==> src/rtl/dac_spi_tx_pkg.sv <==
`default_nettype none
// +--------------------------------------------------------------------+
// | dac_pkg : shared frame constants, FSM states, frame builder         |
// | Rev 1.0                                                             |
// +--------------------------------------------------------------------+
package dac_pkg;

  localparam int FRAME_W    = 16;
  localparam int CTRL_W     = 4;
  localparam int DAC_DATA_W = 12;

  typedef enum logic [1:0] {
    IDLE  = 2'd0,
    SHIFT = 2'd1,
    HOLD  = 2'd2
  } state_t;

  function automatic logic [FRAME_W-1:0] build_frame(
    input logic [CTRL_W-1:0]     ctrl,
    input logic [DAC_DATA_W-1:0] sample,
    input int                    pad
  );
    return {ctrl, sample << pad};
  endfunction

endpackage
`default_nettype wire

==> src/rtl/dac_spi_tx_sample_fifo.sv <==
`default_nettype none
// +--------------------------------------------------------------------+
// | sample_fifo : synchronous first-word-fall-through sample FIFO       |
// | Rev 1.0                                                             |
// +--------------------------------------------------------------------+
module sample_fifo #(
  parameter int WIDTH = 12,
  parameter int DEPTH = 4
) (
  input  logic             clk,
  input  logic             rst,
  input  logic             push,
  input  logic             pop,
  input  logic [WIDTH-1:0] wdata,
  output logic [WIDTH-1:0] rdata,
  output logic             full,
  output logic             empty
);

  localparam int AW = $clog2(DEPTH);

  logic [AW:0]      r_wr_ptr;
  logic [AW:0]      r_rd_ptr;
  logic [WIDTH-1:0] r_mem [DEPTH];
  logic             w_push;
  logic             w_pop;

  // Extra pointer MSB distinguishes full from empty when the indices match.
  assign empty  = (r_wr_ptr == r_rd_ptr);
  assign full   = (r_wr_ptr[AW] != r_rd_ptr[AW]) &&
                  (r_wr_ptr[AW-1:0] == r_rd_ptr[AW-1:0]);
  assign w_push = push && !full;
  assign w_pop  = pop && !empty;
  assign rdata  = r_mem[r_rd_ptr[AW-1:0]];

  always_ff @(posedge clk) begin
    if (rst) begin
      r_wr_ptr <= '0;
      r_rd_ptr <= '0;
    end else begin
      if (w_push) r_wr_ptr <= r_wr_ptr + (AW+1)'(1);
      if (w_pop)  r_rd_ptr <= r_rd_ptr + (AW+1)'(1);
    end
  end

  always_ff @(posedge clk) begin
    if (w_push) r_mem[r_wr_ptr[AW-1:0]] <= wdata;
  end

endmodule
`default_nettype wire

==> src/rtl/dac_spi_tx.sv <==
`default_nettype none
// +--------------------------------------------------------------------+
// | dac_spi_tx : buffered, paced 16-bit SPI frame serializer for a DAC  |
// | Rev 1.0                                                             |
// +--------------------------------------------------------------------+
module dac_spi_tx
  import dac_pkg::*;
#(
  parameter int                DATA_W     = 12,
  parameter logic [CTRL_W-1:0] CTRL_BITS  = 4'b0000,
  parameter int                SCLK_DIV   = 2,
  parameter int                SYNC_HIGH  = 2,
  parameter int                FIFO_DEPTH = 4
) (
  input  logic              clk,
  input  logic              rst,
  input  logic              en,
  input  logic              s_valid,
  output logic              s_ready,
  input  logic [DATA_W-1:0] s_data,
  output logic              dac_sync,
  output logic              dac_sclk,
  output logic              dac_sdi,
  output logic              frame_done,
  output logic              underrun
);

  localparam int PH_W = (SCLK_DIV > 1) ? $clog2(SCLK_DIV) : 1;
  localparam int HC_W = (SYNC_HIGH > 1) ? $clog2(SYNC_HIGH) : 1;
  localparam logic [PH_W-1:0] c_PH_LAST   = PH_W'(SCLK_DIV - 1);
  localparam logic [HC_W-1:0] c_HOLD_LAST = HC_W'(SYNC_HIGH - 1);

  state_t               r_state, w_state_nxt;
  logic [PH_W-1:0]      r_phase, w_phase_nxt;
  logic [3:0]           r_bit, w_bit_nxt;
  logic [HC_W-1:0]      r_hold, w_hold_nxt;
  logic [FRAME_W-2:0]   r_shreg, w_shreg_nxt;
  logic                 r_sync, w_sync_nxt;
  logic                 r_sclk, w_sclk_nxt;
  logic                 r_sdi, w_sdi_nxt;
  logic                 r_done, w_done_nxt;
  logic                 r_und, w_und_nxt;
  logic                 r_avail;

  logic                 w_push;
  logic                 w_pop;
  logic                 w_full;
  logic                 w_empty;
  logic [DATA_W-1:0]    w_rdata;
  logic [FRAME_W-1:0]   w_frame;

  assign s_ready = !rst && !w_full;
  assign w_push  = s_valid && s_ready;
  assign w_frame = build_frame(CTRL_BITS, DAC_DATA_W'(w_rdata), DAC_DATA_W - DATA_W);

  sample_fifo #(
    .WIDTH (DATA_W),
    .DEPTH (FIFO_DEPTH)
  ) u_fifo (
    .clk   (clk),
    .rst   (rst),
    .push  (w_push),
    .pop   (w_pop),
    .wdata (s_data),
    .rdata (w_rdata),
    .full  (w_full),
    .empty (w_empty)
  );

  always_comb begin
    w_state_nxt = r_state;
    w_phase_nxt = r_phase;
    w_bit_nxt   = r_bit;
    w_hold_nxt  = r_hold;
    w_shreg_nxt = r_shreg;
    w_sync_nxt  = r_sync;
    w_sclk_nxt  = r_sclk;
    w_sdi_nxt   = r_sdi;
    w_done_nxt  = 1'b0;
    w_und_nxt   = 1'b0;
    w_pop       = 1'b0;

    case (r_state)
      IDLE: begin
        w_sync_nxt = 1'b1;
        w_sclk_nxt = 1'b0;
        // Launch waits on a registered occupancy view, giving a freshly
        // written sample one settling cycle before it is framed.
        if (en && r_avail && !w_empty) begin
          w_pop       = 1'b1;
          w_shreg_nxt = w_frame[FRAME_W-2:0];
          w_sdi_nxt   = w_frame[FRAME_W-1];
          w_sync_nxt  = 1'b0;
          w_phase_nxt = '0;
          w_bit_nxt   = '0;
          w_state_nxt = SHIFT;
        end
      end

      SHIFT: begin
        if (r_phase == c_PH_LAST) begin
          w_phase_nxt = '0;
          if (!r_sclk) begin
            w_sclk_nxt = 1'b1;
          end else if (r_bit == 4'd15) begin
            w_state_nxt = HOLD;
            w_sync_nxt  = 1'b1;
            w_sclk_nxt  = 1'b0;
            w_sdi_nxt   = 1'b0;
            w_hold_nxt  = '0;
            w_done_nxt  = 1'b1;
            w_und_nxt   = w_empty && en;
          end else begin
            w_bit_nxt   = r_bit + 4'd1;
            w_sclk_nxt  = 1'b0;
            w_sdi_nxt   = r_shreg[FRAME_W-2];
            w_shreg_nxt = {r_shreg[FRAME_W-3:0], 1'b0};
          end
        end else begin
          w_phase_nxt = r_phase + PH_W'(1);
        end
      end

      HOLD: begin
        if (r_hold == c_HOLD_LAST) begin
          w_state_nxt = IDLE;
        end else begin
          w_hold_nxt = r_hold + HC_W'(1);
        end
      end

      default: w_state_nxt = IDLE;
    endcase
  end

  always_ff @(posedge clk) begin
    if (rst) begin
      r_state <= IDLE;
      r_phase <= '0;
      r_bit   <= '0;
      r_hold  <= '0;
      r_shreg <= '0;
      r_sync  <= 1'b1;
      r_sclk  <= 1'b0;
      r_sdi   <= 1'b0;
      r_done  <= 1'b0;
      r_und   <= 1'b0;
      r_avail <= 1'b0;
    end else begin
      r_state <= w_state_nxt;
      r_phase <= w_phase_nxt;
      r_bit   <= w_bit_nxt;
      r_hold  <= w_hold_nxt;
      r_shreg <= w_shreg_nxt;
      r_sync  <= w_sync_nxt;
      r_sclk  <= w_sclk_nxt;
      r_sdi   <= w_sdi_nxt;
      r_done  <= w_done_nxt;
      r_und   <= w_und_nxt;
      r_avail <= !w_empty;
    end
  end

  assign dac_sync   = r_sync;
  assign dac_sclk   = r_sclk;
  assign dac_sdi    = r_sdi;
  assign frame_done = r_done;
  assign underrun   = r_und;

endmodule
`default_nettype wire

==> config.mk <==
export PLATFORM = asap7
export DESIGN_NAME = dac_spi_tx
export DESIGN_NICKNAME = d
export VERILOG_FILES = /design/src/rtl/dac_spi_tx_pkg.sv /design/src/rtl/dac_spi_tx_sample_fifo.sv /design/src/rtl/dac_spi_tx.sv
export SDC_FILE = /design/constraint.sdc
export NUM_CORES = 1
export LEC_CHECK = 0
export BUFFER_PORTS_ARGS = -buffer_cell BUFx2_ASAP7_75t_R
export CORE_UTILIZATION = 50
export CORNER = TC
export CTS_CLUSTER_SIZE = 12
export DETAILED_ROUTE_END_ITERATION = 7
export GPL_ROUTABILITY_DRIVEN = 0
export HOLD_SLACK_MARGIN = 2.0
export PLACE_DENSITY = 0.69
export SYNTH_ARGS = -nofsm -noshare
export SYNTH_HDL_FRONTEND = slang
export SYNTH_SLANG_ARGS = --single-unit
==> constraint.sdc <==
# times in ps, capacitances in fF
create_clock -name clk -period 510 [get_ports clk]
set_input_delay 25.5 -clock clk [delete_from_list [all_inputs] [get_ports clk]]
set_output_delay 25.5 -clock clk [all_outputs]
set_load 5 [all_outputs]
Word level (Yosys, flattened, before mapping):

Memory sizes are Yosys's and may differ from the RTL's. A register that Yosys moved wholly into a read port is not among the register bits.
Cells that the tools add are included.

* input port bits: 16
* bits in read-only memories: 0
* register bits: 35
* memories: 1
* memory bits (writable): 48
* latch bits: 0
* logic and storage cells: 101

Memory list
* u_fifo.r_mem: words 4, bits a word 12, read ports 1, clocked after memory_dff 1, wr ports 1, RTL line dac_spi_tx_sample_fifo.sv:24 `logic [WIDTH-1:0] r_mem [DEPTH];`

* add/subtract/negate cells: 5
* $lt $le $gt $ge: 0
* multiply operators: 0
* equality and inequality tests: 12
* reduce and logical (&&, ||, !) cells: 23
* shifts and indexed selects: 0
* muxes and demuxes: 43
* div/mod/pow operators: 0
* bitwise gates (word level): 4

Operators by type and width (count)
* two-way mux 15 bit: 4
* case mux 15 bit (2 select lines): 1
* two-way mux 1 bit: 20
* two-way mux 4 bit: 4
* two-way mux 2 bit: 7
* inequality test 2 bit (second input constant): 6
* AND reduction 4 bit: 3
* case mux 1 bit (2 select lines): 5
* AND reduction 5 bit: 2
* logical AND 1 bit: 8
* case mux 4 bit (2 select lines): 1
* adder 3 x 1 -> 3 bit (second input constant): 2
* case mux 2 bit (3 select lines): 1
* OR reduction 5 bit: 1
* adder 4 x 1 -> 4 bit (second input constant): 1
* equality test 4 bit (second input constant): 1
* inverter 1 bit: 4
* AND reduction 2 bit: 2
* nonzero test 2 bit: 2
* OR reduction 4 bit: 1
* equality test 3 bit: 1
* logical NOT 1 bit: 3
* adder 1 bit (second input constant): 2
* equality test 2 x 1 -> 1 bit (second input constant): 1
* 4 further kinds: 4

Depth between registers and ports, before layout:

* word-level depth: 8
* gate-level depth with buffers: 7
* depth with buffers taken out: 5

By module:

From an unflattened synthesis, not the netlist that was laid out.

* cell total of the unflattened synthesis: 484
* area, all modules: 61.367 sq um

Modules (own cells, without submodules)
* sample_fifo: area an instance 40.226 sq um, cells each 313, seq. area each 16.330 sq um, instances 1
* dac_spi_tx: area an instance 21.141 sq um, cells each 171, seq. area each 8.456 sq um, instances 1

Worst setup path after synthesis:

OpenSTA, ideal clock, no wires.

* path kind: register to register
* start: reg u_fifo.r_wr_ptr[1]
* end: mem u_fifo.r_mem[1][10]
* data required time: 490.0 ps
* setup time: 20.0 ps
* cell stages (with the launch flop): 8
* data arrival time: 249.9 ps
* slack: 240.0 ps
* cells stage by stage: DFFHQNx1 -> XOR2x2 -> OR3x2 -> AND4x1 -> BUFx3 -> BUFx4f -> NOR2x1 -> AO21x1

* longest elaborated chain between the ends: 8

RTL lines
* from (decl): RTL line dac_spi_tx_sample_fifo.sv:22 `logic [AW:0] r_wr_ptr;`
* from (signal assigned): RTL line dac_spi_tx_sample_fifo.sv:41 `if (w_push) r_wr_ptr <= r_wr_ptr + (AW+1)'(1);`
* equality test 2 bit: RTL line dac_spi_tx_sample_fifo.sv:31 `(r_wr_ptr[AW-1:0] == r_rd_ptr[AW-1:0]);`
* logical AND 1 bit: RTL line dac_spi_tx_sample_fifo.sv:30 `assign full = (r_wr_ptr[AW] != r_rd_ptr[AW]) &&`
* logical NOT 1 bit: RTL line dac_spi_tx_sample_fifo.sv:32, dac_spi_tx.sv:52
* logical AND 1 bit: RTL line dac_spi_tx.sv:52 `assign s_ready = !rst && !w_full;`
* logical AND 1 bit: RTL line dac_spi_tx.sv:53 `assign w_push = s_valid && s_ready;`
* logical AND 1 bit: RTL line dac_spi_tx_sample_fifo.sv:32 `assign w_push = push && !full;`
* two-way mux 1 bit: RTL line dac_spi_tx_sample_fifo.sv:47 `if (w_push) r_mem[r_wr_ptr[AW-1:0]] <= wdata;`
* two-way mux 1 bit (not written as such): RTL line dac_spi_tx_sample_fifo.sv:47
* to (decl): RTL line dac_spi_tx_sample_fifo.sv:24

Parallel ways exist; a longest one is shown, timed or not.

Worst setup path after layout:

* start: reg u_fifo.r_rd_ptr[0]
* end: mem u_fifo.r_mem[0][6]

* longest elaborated chain between the ends: 8

RTL lines
* from (decl): RTL line dac_spi_tx_sample_fifo.sv:23 `logic [AW:0] r_rd_ptr;`
* from (signal assigned): RTL line dac_spi_tx_sample_fifo.sv:42 `if (w_pop) r_rd_ptr <= r_rd_ptr + (AW+1)'(1);`
* equality test 2 bit *: RTL line dac_spi_tx_sample_fifo.sv:31
* logical AND 1 bit *: RTL line dac_spi_tx_sample_fifo.sv:30
* logical NOT 1 bit *: RTL line dac_spi_tx_sample_fifo.sv:32, dac_spi_tx.sv:52
* logical AND 1 bit: RTL line dac_spi_tx.sv:52
* logical AND 1 bit: RTL line dac_spi_tx.sv:53
* logical AND 1 bit *: RTL line dac_spi_tx_sample_fifo.sv:32
* two-way mux 1 bit *: RTL line dac_spi_tx_sample_fifo.sv:47
* two-way mux 1 bit (not written as such) *: RTL line dac_spi_tx_sample_fifo.sv:47

Mark *: on every way between the ends. The rest lies on a longest branch, timed or not.

==> impl_metrics.json <==
{
  "status": "completed",
  "syn_nets": 467,
  "placed_cells": 522,
  "netlist_instances": 451,
  "slew_headroom": 0.2812,
  "vias_per_cell": 6.487,
  "pwr-share-clk": 0.258,
  "clock_skew_ps": 3.662,
  "yosysTopAreaCell": "DFFHQNx1",
  "final_hold_viol_count": 0,
  "netSwitchingPower_mw": 0.1415,
  "core_um2": 112.6,
  "end_kind": "flip-flop",
  "clk_path_buf_depth": 2,
  "hpwl_um": 569.3,
  "fmax_mhz": 2883,
  "drc": 0,
  "p_comb_frac": 0.215,
  "powerDensity_mw_per_mm2": 8746,
  "cts_buffers": 9,
  "critPathRequiredTime_ps": 570,
  "seqCellArea_um2": 24.80,
  "worst_slew_pin_slew_ps": 230.0,
  "place_area_um2": 58.80,
  "syn_area_per_cell_um2": 0.1274,
  "crit_arrival_ps": 407,
  "fin_nets": 500,
  "overflow": 0,
  "finalCritPeriodShare": 0.6802,
  "clock_sinks": 85,
  "multiInputGateArea_um2": 27.61,
  "cts_tree": "done",
  "swShare": 0.2568,
  "drive_above_1_share": 0.3211,
  "drv_slew": 0,
  "ys_async_sr_fraction": 0,
  "final.setup.tns_ps": 0,
  "p_leak_nw": 54.39,
  "dr.pass1.iters": 4,
  "h-tree-depth": 3,
  "syn_area_um2": 57.45,
  "grt_max_degree": 49,
  "setup-violations-final": 0,
  "grt_pass1_wl_um": 1500,
  "worst_setup_path_start_kind": "flip-flop",
  "criticalPathCategory": "flip-flop to flip-flop",
  "synth_seq_cells": 85,
  "io_pins": 22,
  "die-area_um2": 161.7,
  "finalInstanceArea_um2": 63.01,
  "yosysWarnings": 1,
  "root_buffer": "BUFx4",
  "fin_crit_ps": 346.9,
  "final_cells": 567,
  "core.rowCount": 39,
  "wirelength_um": 908,
  "synthToLayoutAreaGrowth_pct": 9.696,
  "cap_violations": 0,
  "yosysSeqAreaShare": 0.4315,
  "synth_cell_types": 30,
  "antenna_cells": 0,
  "intPower_mw": 0.4096,
  "insertion_delay_ps": 64,
  "synth_top_area_share": 0.4315,
  "holdCritPathClass": "input port to flip-flop",
  "seqPwrFrac": 0.527,
  "dieHeight_um": 12.72,
  "numPortBuffers": 21,
  "cts_resized": 0,
  "routedWlPerCell_um": 1.601,
  "ir_worst_vdd_v": 0.002903,
  "fillCellCount": 615,
  "grt_usage": 0.07112,
  "via_count": 3678,
  "cp_max_fo": 24,
  "ant_nets": 0,
  "clk_pin_slew_worst_paths_ps": 25,
  "first_iter_violations": 92,
  "post-route-util": 0.5597,
  "synth_flop_cell": "DFFHQNx1",
  "synthTopCellsByArea": "DFFHQNx1 43%, AO21x1 8.8%, NOR2x1 8.4%, OA211x2 7.5%, NAND2x1 4.4%",
  "start_util": 0.5102,
  "rsz0062_at_grt": "no",
  "grt_pass1_vias": 3408,
  "die_w_um": 12.72
}
## power by group through the flow
stage / clock, mW / sequential, mW / combinational, mW
6_report: 0.142 / 0.290 / 0.119
3_3_place_gp: 0 / 0.299 / 0.113
3_5_place_dp: 0 / 0.299 / 0.114
4_1_cts: 0.144 / 0.291 / 0.119
2_1_floorplan: 0 / 0.296 / 0.107
5_1_grt: 0.150 / 0.293 / 0.125
## registers in the layout, summed over array words and instances (netlist names), 2 cells and up, named ones only
name,flops
u_fifo.r_mem,48
r_shreg,15
u_fifo.r_rd_ptr,3
r_state,2
u_fifo.r_wr_ptr,3
r_bit,4
## per-stage QoR
step           worst slack, ps  total power, mW  hold slack (ps)
2_1_floorplan            240.0           0.4028            27.35
3_3_place_gp             176.5           0.4124            55.17
3_5_place_dp             172.3           0.4134            55.27
4_1_cts                  166.6           0.5537            2.631
5_1_grt                  151.5           0.5681            2.561
6_report                 163.1           0.5511            5.973
## synthesized netlist by cell type (3+ instances only)
master	number
OR4x1	3
AO32x1	3
AND2x2	22
AND3x1	6
OA21x2	14
BUFx2	17
AO21x1	58
OA211x2	37
DFFHQNx1	85
NAND2x1	29
NOR2x1	55
XNOR2x2	7
AND4x1	6
BUFx6f	3
AOI21x1	4
AND5x1	3
BUFx4f	3
OR3x1	19
BUFx3	7
XOR2x2	4
INVx1	55
## kinds of logic (layout without fill, tap and decap cells)
kind of cell              Yosys count  count (layout)  synth area share
and+or+nand+nor                   150             150            0.2371
AOI/OAI and AO/OA                 120             120            0.2129
DFF                                85              85            0.4315
buffers and inverters              85             123           0.08782
xor gates and xnor gates           11              11           0.03071
## cell type report
| type | count | area share |
|---|---|---|
| inverter | 55 | 0.03818 |
| clock buffer | 15 | 0.03216 |
| multi-input combinational | 281 | 0.4382 |
| tap | 78 | 0.03609 |
| clock inverter | 1 | 0.001157 |
| timing repair buffer | 52 | 0.06062 |
| sequential | 85 | 0.3936 |
## path summary, 6_finish.rpt
| kind | slack, ps | startpoint | endpoint | cells past startpoint |
|---|---|---|---|---|
| min | 6 | s_valid | u_fifo.r_wr_ptr[0] | 4 |
| min reg2reg | 64 | r_bit[3] | r_bit[3] | 1 |
| max | 163 | u_fifo.r_rd_ptr[0] | u_fifo.r_mem[0][6] | 5 |
| max reg2reg | 163 | u_fifo.r_rd_ptr[0] | u_fifo.r_mem[0][6] | 5 |
## cell usage in the layout, fill, tap and decap left out, types with 6 or more instances in the layout
cell      instances
AND2x2           22
AND3x1            6
AND4x1            6
AO21x1           58
BUFx2            52
BUFx4             9
DFFHQNx1         84
INVx1            55
NAND2x1          29
NOR2x1           55
OA211x2          37
OA21x2           14
OR3x1            19
XNOR2x2           7
## repair_timing
item | 4_1_cts | 5_1_grt
endpoints found under the hold margin | 57 | 1
setup buffers | 0 | 0
hold buffers | 28 | 1
## layer usage
layer	wire, µm	up-vias	GRT usage
M6	0	0	0
M3	436	124	0.1394
M4	52	24	0.02100
M7	0	-	0
M2	393	1963	0.1596
M5	25	0	0.02925
M1	-	1567	-
## worst max-delay path: stages (launching register included)
cell and delay (ps):
DFFHQNx1 73, XOR2x2 47, OR3x2 28, AND4x1 123
NOR2x1 32, AO21x1 28
No activity file was read; power rests on OpenSTA's default activity.
